**config.mk**
```make
export PLATFORM = asap7
export DESIGN_NAME = sumador_serie
export DESIGN_NICKNAME = d
export VERILOG_FILES = /design/src/rtl/sumador_serie.sv
export SDC_FILE = /design/constraint.sdc
export NUM_CORES = 1
export LEC_CHECK = 0
export BUFFER_PORTS_ARGS = -buffer_cell BUFx2_ASAP7_75t_R
export CAP_MARGIN = 20
export CELL_PAD_IN_SITES_DETAIL_PLACEMENT = 0
export CELL_PAD_IN_SITES_GLOBAL_PLACEMENT = 1
export CORE_UTILIZATION = 25
export CORNER = TC
export CTS_CLUSTER_SIZE = 12
export DETAILED_ROUTE_END_ITERATION = 8
export PLACE_DENSITY = 0.53
export SLEW_MARGIN = 5
export SYNTH_ARGS = -nofsm -noshare
export SYNTH_HDL_FRONTEND = slang
export SYNTH_HIERARCHICAL = 1
export SYNTH_MINIMUM_KEEP_SIZE = 0
export SYNTH_SLANG_ARGS = --single-unit
```
**constraint.sdc**
```tcl
# times in ps, capacitances in fF
create_clock -name clk -period 210 [get_ports clk]
set_input_delay 21 -clock clk [delete_from_list [all_inputs] [get_ports clk]]
set_output_delay 21 -clock clk [all_outputs]
set_load 2 [all_outputs]
```
**src/rtl/sumador_serie.sv**
```systemverilog
// Bit-serial N-bit adder: one full adder plus a carry flip-flop, one bit per clock, LSB first.
// The parallel sum and carry-out are registered and flagged with a one-cycle done pulse.

module sumador_completo (
  input  logic a,
  input  logic b,
  input  logic cin,
  output logic s,
  output logic cout
);

  assign s    = a ^ b ^ cin;
  assign cout = (a & b) | (cin & (a ^ b));

endmodule

module sumador_serie #(
  parameter int N = 8
) (
  input  logic         clk,
  input  logic         reset,
  input  logic         start,
  input  logic [N-1:0] A,
  input  logic [N-1:0] B,
  input  logic         Cin,
  output logic [N-1:0] S,
  output logic         Cout,
  output logic         busy,
  output logic         done
);

  localparam int CW = (N > 1) ? $clog2(N) : 1;
  localparam logic [CW-1:0] LAST_BIT = CW'(N - 1);

  typedef enum logic [1:0] {
    IDLE = 2'd0,
    SUMA = 2'd1,
    FIN  = 2'd2
  } state_t;

  state_t        state_r;
  logic [N-1:0]  ra_r;
  logic [N-1:0]  rb_r;
  logic [N-1:0]  rs_r;
  logic          c_r;
  logic [CW-1:0] cnt_r;
  logic          fa_s;
  logic          fa_co_s;

  sumador_completo u_fa (
    .a    (ra_r[0]),
    .b    (rb_r[0]),
    .cin  (c_r),
    .s    (fa_s),
    .cout (fa_co_s)
  );

  // Control FSM, operand/result shifters, carry flop and registered outputs.
  always_ff @(posedge clk or posedge reset) begin
    if (reset) begin
      state_r <= IDLE;
      ra_r    <= {N{1'b0}};
      rb_r    <= {N{1'b0}};
      rs_r    <= {N{1'b0}};
      c_r     <= 1'b0;
      cnt_r   <= {CW{1'b0}};
      S       <= {N{1'b0}};
      Cout    <= 1'b0;
      busy    <= 1'b0;
      done    <= 1'b0;
    end else begin
      case (state_r)
        IDLE: begin
          done <= 1'b0;
          if (start) begin
            ra_r    <= A;
            rb_r    <= B;
            c_r     <= Cin;
            cnt_r   <= {CW{1'b0}};
            busy    <= 1'b1;
            state_r <= SUMA;
          end else begin
            busy    <= 1'b0;
            state_r <= IDLE;
          end
        end
        SUMA: begin
          rs_r <= {fa_s, rs_r[N-1:1]};
          ra_r <= {1'b0, ra_r[N-1:1]};
          rb_r <= {1'b0, rb_r[N-1:1]};
          c_r  <= fa_co_s;
          // The final bit goes straight into S; the counter parks at zero instead of wrapping.
          if (cnt_r == LAST_BIT) begin
            cnt_r   <= {CW{1'b0}};
            S       <= {fa_s, rs_r[N-1:1]};
            Cout    <= fa_co_s;
            done    <= 1'b1;
            state_r <= FIN;
          end else begin
            cnt_r   <= cnt_r + {{(CW-1){1'b0}}, 1'b1};
            state_r <= SUMA;
          end
        end
        FIN: begin
          done    <= 1'b0;
          busy    <= 1'b0;
          state_r <= IDLE;
        end
        default: begin
          done    <= 1'b0;
          busy    <= 1'b0;
          cnt_r   <= {CW{1'b0}};
          state_r <= IDLE;
        end
      endcase
    end
  end

endmodule

```
After elaboration in Yosys (flattened, before gate mapping). Index checks and enable logic that the tools add are counted.

Muxes and demuxes: 16. Bitwise operators: 6. Reductions and logical operators: 5. Add/sub/neg operators: 1. Eq/ne operators: 5.

Operator list (count): case mux 8 bit (2 select lines) (2); two-way mux 8 bit (2); case mux 3 bit (3 select lines) (1); two-way mux 3 bit (2); AND reduction 2 bit (3); two-way mux 1 bit (5); inequality test 2 bit, second input constant (2); case mux 1 bit (2 select lines) (2); case mux 2 bit (2 select lines) (1); adder 3 x 1 -> 3 bit, second input constant (1); == test 3 bit, second input constant (1); AND 1 bit (2); == test 2 x 1 -> 1 bit, second input constant (1); == test 2 bit, second input constant (1); logical NOT 2 bit (1); two-way mux 2 bit (1); nonzero test 2 bit (1); bitwise XOR 1 bit (2); inverter 1 bit (1); OR 1 bit (1).

Register bits after elaboration: 41. Input port bits: 20. Output and inout bits: 11.

Longest topological paths before layout. Gate-level depths: netlist (run 1).

Depth after elaboration: 4. Depth in mapped cells: 6.

Modules after synthesis. Netlist (run 1), hierarchy kept.

By module, submodules not included: sumador_serie (times used 1, cells an instance 172, seq. area each 15.163 sq um, area an instance 28.154 sq um); sumador_completo (times used 1, cells an instance 3, seq. area each 0.000 sq um, area an instance 0.350 sq um).

Worst setup path before layout (run 1). OpenSTA, ideal clock, no wires.

Path type: register -> register. Start point: register cnt_r[0]. End point: register Cout. Setup slack: -11.4 ps. Buffers on the path: 1. Cell stages (with the launch flop): 6. Arrival time: 202.5 ps. Required time: 191.2 ps. Clock period less this slack: 221.4 ps. Path through: DFFASRHQNx1 -> OR3x1 -> OR3x1 -> BUFx6f -> INVx8 -> OA21x2.

Word-level cells in the longest chain between the ends: 2.

Ends and longest elaborated chain: start, declared (RTL line 46) `logic [CW-1:0] cnt_r;`; start signal, assigned (RTL line 66) `cnt_r <= {CW{1'b0}};`; start signal, assigned (RTL line 79) `cnt_r <= {CW{1'b0}};`; start signal, assigned (RTL line 94) `cnt_r <= {CW{1'b0}};`; == test 3 bit (RTL line 93) `if (cnt_r == LAST_BIT) begin`; AND reduction 2 bit (no source line); end signal, assigned (RTL line 96) `Cout <= fa_co_s;`; end, declared (RTL line 27) `output logic Cout,`.

Every way passes these cells. A chain may end at the register's enable or synchronous reset.

Worst setup path in the final report (run 1).
Start point: register rb_r[0]. End point: register S[7].

Word-level cells in the longest chain between the ends: 2.

Ends and longest elaborated chain: start, declared (RTL line 43) `logic [N-1:0] rb_r;`; start signal, assigned (RTL line 63) `rb_r <= {N{1'b0}};`; start signal, assigned (RTL line 90) `rb_r <= {1'b0, rb_r[N-1:1]};`; bitwise XOR 1 bit (2 in a row) (RTL line 12) `assign s = a ^ b ^ cin;`; via fa_s (RTL line 47) `logic fa_s;`; end signal, assigned (RTL line 67) `S <= {N{1'b0}};`; end signal, assigned (RTL line 95) `S <= {fa_s, rs_r[N-1:1]};`; end, declared (RTL line 26) `output logic [N-1:0] S,`.

The timed path passes the listed nets, and every way through them passes these cells.

==> flow_summary.toml, run 1 <==
[outcome]
status = "finished with violations"
violations = "setup timing"

[route]
drc = 0
drt_first_pass_iters = 4
ant_nets = 0
routed_wl_um = 565
dr_total_vias = 1996
drt_iter0_drc = 48
routed_via_density = 5.575
wl_per_cell_um = 1.578

[place]
place_congestion = 0.5216
portBuffers = 30
dpl-instance-area_sq_um = 35.79
hpwlAfterDp_um = 407.3
place_inst = 333

[clocking]
htree_levels = 2
cts.sinks = 40
cts_buffer_depth = 2
insertion_delay_ps = 56
cts-root-buf = "BUFx4"
cts_tree = "built"
numCtsBuffers = 5
clk_pin_slew_ps = 25

[final_layout]
synthToLayoutAreaGrowth_pct = 34.32
multi_input_area_sq_um = 10.31
fillerInstances = 590
diodes = 0
final_cell_area_sq_um = 38.29
layoutNonFillerInstCount = 358
drive_above_1_share_pct = 35.36
seqCellArea_sq_um = 15.16
layout.nets = 300

[power]
peakVddDrop_mv = 6.326
p_leak_uw = 0.02604
power_density_nw_per_um2 = 31080
power_uw = 1190

[logic_synthesis]
yosys_warnings = 33
netlist_area_sq_um = 28.50
synthesis.instances = 175
yosysTopAreaCellShare_pct = 53.20
postSynthAreaPerCell_sq_um = 0.1629
synth.largest_area_cell = "DFFASRHQNx1"
synth_cell_types = 29
synth_seq_cells = 40
synth_area_leaders = "DFFASRHQNx1 53%, AOI22x1 7.2%, OAI22x1 7.2%, AOI21x1 5.3%, INVx1 5.1%"
yosysSeqAreaShare_pct = 53.20

[sta]
fin_setup_tns_ps = -8.864
final_critical_path_setup_slack_ps = -4.831
min_period_ps = 214.8
max_slew_margin_pct = 59.96
rsz0062_at_grt = "yes"
setup_viol = 2
final_hold_viol_count = 0
max_freq_mhz = 4655
whs_ps = 0.8889
tightest_slew_ps = 128.1
finalCritPeriodShare_pct = 102.3
slew_violations = 0
clock_skew_ps = 2.757

[worst_setup_path]
worst-setup-path-type = "flop to flop"
crit_path_max_fanout = 2
crit_arrival_ps = 267
required_ps = 262
ff2ff_path_depth = 5
reg2reg_slack_ps = -5
end_kind = "flop"
start_kind = "flop"

[floorplan]
die_x_um = 12.68
core_area_sq_um = 112.0
ioPinCount = 31
fp.dieH_um = 12.68
die_area_sq_um = 160.7
initial_utilization_pct = 25.45
rows = 39

[grt]
grt_overflow = 0
grt_usage_pct = 4.535
grt_pass1_wl_um = 936
first_global_vias = 1885
grt_max_degree = 41

[worst_hold_path]
hold_path_class = "input pin to asynchronous set/reset pin"

[flow_run]
cap_violations = 0
## cell type report
type | count | area share [%]
well taps | 78 | 5.941
clock buffers | 8 | 2.856
flip-flops and latches | 40 | 39.60
repair buffers | 69 | 14.93
inverters | 38 | 5.179
tie cells | 40 | 4.570
multi-input cells | 85 | 26.92
## cells in the final DEF (no fill, tap or decap)
cell and count:
OAI22x1 14, INVx3 3, OAI21x1 1, NOR2x1 1
AND4x1 6, AOI22x1 14, BUFx8 1, INVx2 2
INVx8 2, DFFASRHQNx1 40, OA21x2 6, BUFx4f 2
AO33x2 1, NAND2x2 2, BUFx4 5, INVx1 31
BUFx2 46, BUFx3 16, NOR3x1 1, BUFx6f 5
AO32x1 3, AND3x1 8, XOR2x2 1, OR3x1 3
FAx1 1, NAND2x1 1, AND2x2 2, BUFx10 2
OR4x2 3, AO21x1 3, TIEHIx1 40, AO22x1 1
AOI21x1 13
## cell usage after synthesis
cell	number
OAI21x1	1
AO32x1	3
AOI21x1	13
OA21x2	6
OR3x1	3
FAx1	1
AND3x1	8
NAND2x2	1
BUFx2	6
AND2x2	2
AO21x1	3
TIEHIx1	1
BUFx3	2
OAI22x1	14
NOR2x1	1
AND4x1	6
DFFASRHQNx1	40
INVx8	1
INVx3	4
INVx1	33
NAND2x1	2
OR4x2	3
BUFx6f	2
AO33x2	1
NOR3x1	1
XOR2x2	1
AOI22x1	14
BUFx12f	1
AO22x1	1
## timing repair
action                                  CTS  global route
endpoints found under the hold margin    16             0
hold buffers                             16             0
resized for setup                         0             5
endpoints found under the setup margin    2             6
pin swaps                                 2             2
setup buffers                             1             0
## metal layers
metal  GRT usage [%]  routed length (um)
M2             10.90                 250
M3             8.404                 264
M4             1.546                  35
M5             1.496                  15
M6                 0                   0
M7                 0                   0
## worst paths after layout
path / start / to
worst min register to register: rb_r[2] / rb_r[2]
worst max register to register: rb_r[0] / S[7]
min in group clk: A[7] / ra_r[7]
worst max-delay path: rb_r[0] / S[7]
worst min-delay path: reset / S[3]
max in group asynchronous: reset / S[6]
## registers in the layout, indices dropped and copies added (netlist names)
name     flops
Cout         1
S            8
busy         1
c_r          1
cnt_r        3
done         1
ra_r         8
rb_r         8
rs_r         7
state_r      2
## cells by family after synthesis
group                      Yosys count  share of synthesized area (%)
and+or+nand+nor                     27                          9.361
AOI/OAI and AO/OA                   56                          25.32
other                                1                         0.1535
xor gates and xnor gates             1                         0.5627
buffers and inverters               49                          10.69
DFF                                 40                          53.20
adders and majority gates            1                         0.7161
## stage by stage
stage,util [%],worst slack (ps)
floorplan,-,-11.36
global placement,31.95,-5.619
detailed placement,31.95,-5.794
CTS,34.05,-7.380
global route,34.18,-8.610
finish,34.18,-4.831
## critical path, cell delays in order, from the launching register on
cell and delay (ps):
DFFASRHQNx1 68, INVx2 15, FAx1 58, INVx3 13, OR4x2 40, OA21x2 18
## report_power, final
part | leakage [uW] | internal (uW) | switching [uW] | total (uW)
Clock | 0.00145 | 98.7 | 75.8 | 175
Sequential | 0.00720 | 378 | 71.5 | 449
Combinational | 0.0174 | 271 | 295 | 566
No activity file was read; power rests on OpenSTA's default activity.
==> run 2: changes to the inputs <==
--- a/config.mk
+++ b/config.mk
@@ -13,7 +13,7 @@
 export CORNER = TC
 export CTS_CLUSTER_SIZE = 12
 export DETAILED_ROUTE_END_ITERATION = 8
-export PLACE_DENSITY = 0.53
+export PLACE_DENSITY = 0.52
 export SLEW_MARGIN = 5
 export SYNTH_ARGS = -nofsm -noshare
 export SYNTH_HDL_FRONTEND = slang
==> constraint.sdc (replaced) <==
# times in ps, capacitances in fF
create_clock -name clk -period 260 [get_ports clk]
set_input_delay 26 -clock clk [delete_from_list [all_inputs] [get_ports clk]]
set_output_delay 26 -clock clk [all_outputs]
set_load 2 [all_outputs]
==> run 2 against run 1 <==
Net effect: the run now ends clean; sequential cell count is the same; count of clock-buffer cells in the layout is the same; cell area shrank 4.3%; first-iteration DRC count shrank 56%; sequential power shrank 18%; critical path type unchanged; largest cell class unchanged.
==> flow_summary.toml, run 2 (same netlist as run 1, synthesis figures left out) <==
[power]
p_leak_uw = 0.02277
power_density_nw_per_um2 = 25090
peakVddDrop_mv = 6.252

[final_layout]
layout.nets = 286
diodes = 0
reg_top3 = "S x8, ra_r x8, rb_r x8"
final_cell_area_sq_um = 36.65
drive_above_1_share_pct = 30.83
layout_commonest_cell = "BUFx2"
synthToLayoutAreaGrowth_pct = 28.59
final_cell_mix = "47 x BUFx2, 40 x DFFASRHQNx1, 40 x TIEHIx1, 33 x INVx1"
layoutNonFillerInstCount = 344

[route]
drt_first_pass_iters = 2
routed_wl_um = 557
drt_iter0_drc = 21
routed_via_density = 5.506
wl_per_cell_um = 1.619
drc = 0
dr_total_vias = 1894
ant_nets = 0

[sta]
slew_violations = 0
rsz0062_at_grt = "no"
clock_skew_ps = 3.906
max_slew_margin_pct = 58.68
final_hold_viol_count = 0
fin_setup_tns_ps = 0
final_critical_path_setup_slack_ps = 10.36
max_freq_mhz = 4006
tightest_slew_ps = 132.2
finalCritPeriodShare_pct = 96.02
min_period_ps = 249.6
setup_viol = 0

[flow_run]
cap_violations = 0

[clocking]
cts_buffer_depth = 2
htree_levels = 2
cts.sinks = 40
insertion_delay_ps = 56
cts_setup_buffers = 0
numCtsBuffers = 5
ctsResizeCount = 0
cts-root-buf = "BUFx4"
hold_buffers = 17
cts_tree = "built"
clk_pin_slew_ps = 24

[worst_setup_path]
crit_path_max_fanout = 7
crit_arrival_ps = 288
start_kind = "flop"
r2r_start = "cnt_r[2]"
crit_path_start = "cnt_r[2]"
crit_top_cell = "OR3x1"
worst-setup-path-type = "flop to flop"
required_ps = 299
cp_cell_sequence = "OR3x1, OR3x1, INVx8, OA21x2"
critPathSlowestCell = "DFFASRHQNx1"
slowest_delay_ps = 73
end_kind = "flop"

[place]
portBuffers = 30
place_inst = 319
dpl-instance-area_sq_um = 34.32
hpwlAfterDp_um = 396.9
place_congestion = 0.5087
pre_cts_slack_ps = 16.51

[outcome]
status = "finished clean"

[floorplan]
ioPinCount = 31
initial_utilization_pct = 25.45
rows = 39
die_area_sq_um = 160.7
fp.dieH_um = 12.68
die_x_um = 12.68
core_area_sq_um = 112.0

[grt]
first_global_vias = 1807
grt_usage_pct = 4.382
grt_overflow = 0
grt_pass1_wl_um = 902
grt_max_degree = 28

[worst_hold_path]
hold_path_class = "input pin to flop"
hold_path.startpoint = "B[7]"
==> run 2: changes by cell type in the layout (fill, tap and decap cells not counted), sizes merged <==
cell / change
BUF: -14
==> run 2: routing by layer <==
| layer | global-route usage [%] | vias to the layer above | share of wire [%] | wire (um) |
|---|---|---|---|---|
| M5 | 1.724 | 2 | 4.1 | 23 |
| M7 | 0 | - | 0 | 0 |
| M6 | 0 | 0 | 0 | 0 |
| M4 | 1.080 | 28 | 4.7 | 26 |
| M3 | 7.916 | 74 | 46 | 258 |
| M1 | - | 736 | - | - |
| M2 | 10.90 | 1054 | 45 | 249 |
==> run 2: area by class of cell <==
type / count / area [sq um]
clock buffers: 8 / 1.094
fillers: 575 / 75.36
inverters: 38 / 1.881
multi-input cells: 85 / 10.25
flip-flops and latches: 40 / 15.16
well taps: 78 / 2.274
tie cells: 40 / 1.750
repair buffers: 55 / 4.243
==> run 2: path summary, 6_finish.rpt <==
path / cells after the start / slack [ps] / to
min in group asynchronous: 3 / 15 / rs_r[2]
hold / removal: 3 / 8 / rb_r[7]
hold reg to reg: 1 / 56 / ra_r[5]
setup / recovery: 4 / 10 / S[7]
setup reg to reg: 4 / 10 / S[7]
max in group asynchronous: 4 / 162 / ra_r[6]
==> run 2: power by group <==
group          internal [uW]  switching, uW
sequential               305           63.5
clock                   79.7           60.1
combinational            188            223
==> run 2: stage by stage <==
stage,utilization (%),total power (uW),hold slack (ps)
after floorplan,-,719.2,36.95
final,32.72,919.6,8.017
after global routing,32.72,959.8,5.814
after CTS,32.72,929.5,6.855
after detailed placement,30.64,787.5,54.64
after global placement,30.64,786.6,54.52
==> run 2: critical path: cells and delay by family (launching register included) <==
kind / cells / cell delay (ps)
compound gates: 1 / 23
buf+inv: 1 / 17
simple gates: 2 / 117
flops: 1 / 73
==> run 3: changes to the inputs <==
--- a/config.mk
+++ b/config.mk
@@ -5,15 +5,18 @@
 export SDC_FILE = /design/constraint.sdc
 export NUM_CORES = 1
 export LEC_CHECK = 0
+export ABC_AREA = 1
+export ABC_CLOCK_PERIOD_IN_PS = 260
 export BUFFER_PORTS_ARGS = -buffer_cell BUFx2_ASAP7_75t_R
 export CAP_MARGIN = 20
 export CELL_PAD_IN_SITES_DETAIL_PLACEMENT = 0
 export CELL_PAD_IN_SITES_GLOBAL_PLACEMENT = 1
+export CORE_ASPECT_RATIO = 0.8
 export CORE_UTILIZATION = 25
 export CORNER = TC
 export CTS_CLUSTER_SIZE = 12
 export DETAILED_ROUTE_END_ITERATION = 8
-export PLACE_DENSITY = 0.52
+export PLACE_DENSITY = 0.51
 export SLEW_MARGIN = 5
 export SYNTH_ARGS = -nofsm -noshare
 export SYNTH_HDL_FRONTEND = slang
==> run 3 against run 2 <==
Net effect: sequential share of layout area is 7.0 points lower; sequential cell count stayed put; die area is 27% higher; worst setup slack better by 0.88 ps; synthesized area is 32% higher; via count is 12% higher; count of clock-buffer cells in the layout stayed put; fmax is 0.35% higher; first-iteration DRC count is 95% higher; critical endpoint is now S[5].
==> flow_summary.toml, run 3 <==
[route]
routed_via_density = 5.320
wl_per_cell_um = 1.602
drt_iter0_drc = 41
dr_total_vias = 2112
routed_wl_um = 636
drt_first_pass_iters = 3
drc = 0
ant_nets = 0

[worst_setup_path]
ff2ff_path_depth = 5
crit_arrival_ps = 289
end_kind = "flop"
start_kind = "flop"
required_ps = 300
crit_path_max_fanout = 17
worst-setup-path-type = "flop to flop"

[sta]
finalCritPeriodShare_pct = 95.68
rsz0062_at_grt = "no"
max_freq_mhz = 4020
max_slew_margin_pct = 59.90
setup_viol = 0
fin_setup_tns_ps = 0
clock_skew_ps = 3.098
final_critical_path_setup_slack_ps = 11.24
slew_violations = 0
min_period_ps = 248.8
tightest_slew_ps = 128.3
final_hold_viol_count = 0

[logic_synthesis]
yosys_warnings = 33
synthesis.instances = 241
yosysTopAreaCellShare_pct = 40.22
synth.largest_area_cell = "DFFASRHQNx1"
postSynthAreaPerCell_sq_um = 0.1564
synth_seq_cells = 40
synth_cell_types = 29
synth_area_leaders = "DFFASRHQNx1 40%, NAND2x2 9.3%, OAI21x1 8.7%, NOR3x1 6.0%, AOI21x1 4.6%"
synth_ff_type = "DFFASRHQNx1"
async_flop_share_pct = 100.0
yosysSeqAreaShare_pct = 40.22
netlist_area_sq_um = 37.70
synthTopCellsByCount = "40 x DFFASRHQNx1, 39 x INVx1, 28 x OAI21x1"
yosysMostFrequentCell = "DFFASRHQNx1"

[clocking]
cts-root-buf = "BUFx4"
numCtsBuffers = 5
cts_tree = "built"
cts_buffer_depth = 2
htree_levels = 2
insertion_delay_ps = 56
cts.sinks = 40
clk_pin_slew_ps = 23

[final_layout]
final_cell_mix = "40 x DFFASRHQNx1, 40 x TIEHIx1, 39 x INVx1, 35 x BUFx2, 28 x OAI21x1"
synthToLayoutAreaGrowth_pct = 17.09
final_cell_area_sq_um = 44.15
fillerInstances = 701
layout.nets = 337
reg_top3 = "S x8, ra_r x8, rb_r x8"
seqCellArea_sq_um = 15.16
drive_above_1_share_pct = 33.44
diodes = 0
multi_input_area_sq_um = 18.09

[power]
p_comb_share_pct = 56.3
p_int_uw = 565.8
clockPowerShare_pct = 10.9
p_seq_share_pct = 32.8
power_density_nw_per_um2 = 23670
power.switching_uw = 479.2
p_leak_uw = 0.02835
peakVddDrop_mv = 3.545
power_uw = 1045
swShare_pct = 45.86

[grt]
grt_overflow = 0
grt_pass1_wl_um = 1060
grt_usage_pct = 4.142
grt_max_degree = 41
first_global_vias = 2139

[worst_hold_path]
whs_path_depth = 5
hold_path_class = "input pin to flop"

[place]
portBuffers = 30
dpl-instance-area_sq_um = 42.95
place_congestion = 0.5035
pre_cts_slack_ps = 2.289
hpwlAfterDp_um = 456.6

[floorplan]
core_area_sq_um = 147.6
ioPinCount = 31
die_area_sq_um = 204.2
fp.dieH_um = 12.98
initial_utilization_pct = 25.55
die_x_um = 15.73
rows = 40

[flow_run]
cap_violations = 0

[outcome]
status = "finished clean"
==> run 3: changes by cell type after synthesis, moves of 9 or more <==
cell,previous run,this run
NAND2x2,1,24
OAI22x1,14,1
NOR3x1,1,14
AOI22x1,14,0
NOR2x1,1,10
OAI21x1,1,28
OR2x2,0,12
==> run 3: kinds of logic (layout without fill, tap and decap cells) <==
family,after synthesis,after routing,synth area share (%)
flops,40,40,40.22
simple gates,85,85,30.86
other cells,1,40,0.1160
fa+ha+maj,1,1,0.5414
xor+xnor,1,1,0.4254
buf+inv,59,96,11.68
compound gates,54,54,16.16
==> run 3: what timing repair did <==
action | CTS | global route
endpoints found under the hold margin | 3 | 0
hold buffers | 3 | 0
setup buffers | 0 | 1
setup endpoints to repair | 0 | 13
gates resized for setup | 0 | 3
==> run 3: final cells by class <==
class	instances	area share [%]
sequential	40	34.35
tap	80	5.284
tie	40	3.963
inverter	44	5.119
clock buffer	8	1.882
multi-input combinational	141	40.98
timing repair buffer	44	8.421
==> run 3: worst max-delay path, cell delays in order (launching register included) <==
cell and delay (ps):
DFFASRHQNx1 93, INVx8 30, NAND2x2 40, BUFx6f 33, OAI21x1 15, NAND2x2 16
==> run 3: final timing paths <==
kind                           end  startpoint  slack, ps
max                           S[5]  state_r[0]         11
min in group asynchronous     busy       reset          9
min reg2reg                rb_r[7]     rb_r[7]         60
min                        rb_r[2]        B[2]          5
max reg2reg                   S[5]  state_r[0]         11
max in group asynchronous     S[7]       reset        220
==> run 3: power by group through the flow <==
stage	Clock (uW)	Combinational, uW	Sequential, uW
2_1_floorplan	0	563	330
3_3_place_gp	0	589	350
3_5_place_dp	0	592	350
4_1_cts	119	594	344
5_1_grt	124	626	348
6_report	114	588	342
==> run 3: metrics by stage <==
stage	hold WS (ps)	std cells	util, %
after CTS	2.848	396	29.82
after global routing	2.461	397	29.92
after detailed placement	52.03	385	29.11
final	4.552	397	29.92
after global placement	51.93	385	29.11
after floorplan	33.21	280	-
==> run 3: layer usage <==
metal	GRT usage [%]	routed length [um]	up-vias
M1	-	-	848
M2	9.503	281	1184
M3	7.807	293	51
M4	1.433	30	29
M5	1.642	31	0
M6	0	0	0
M7	0	0	-
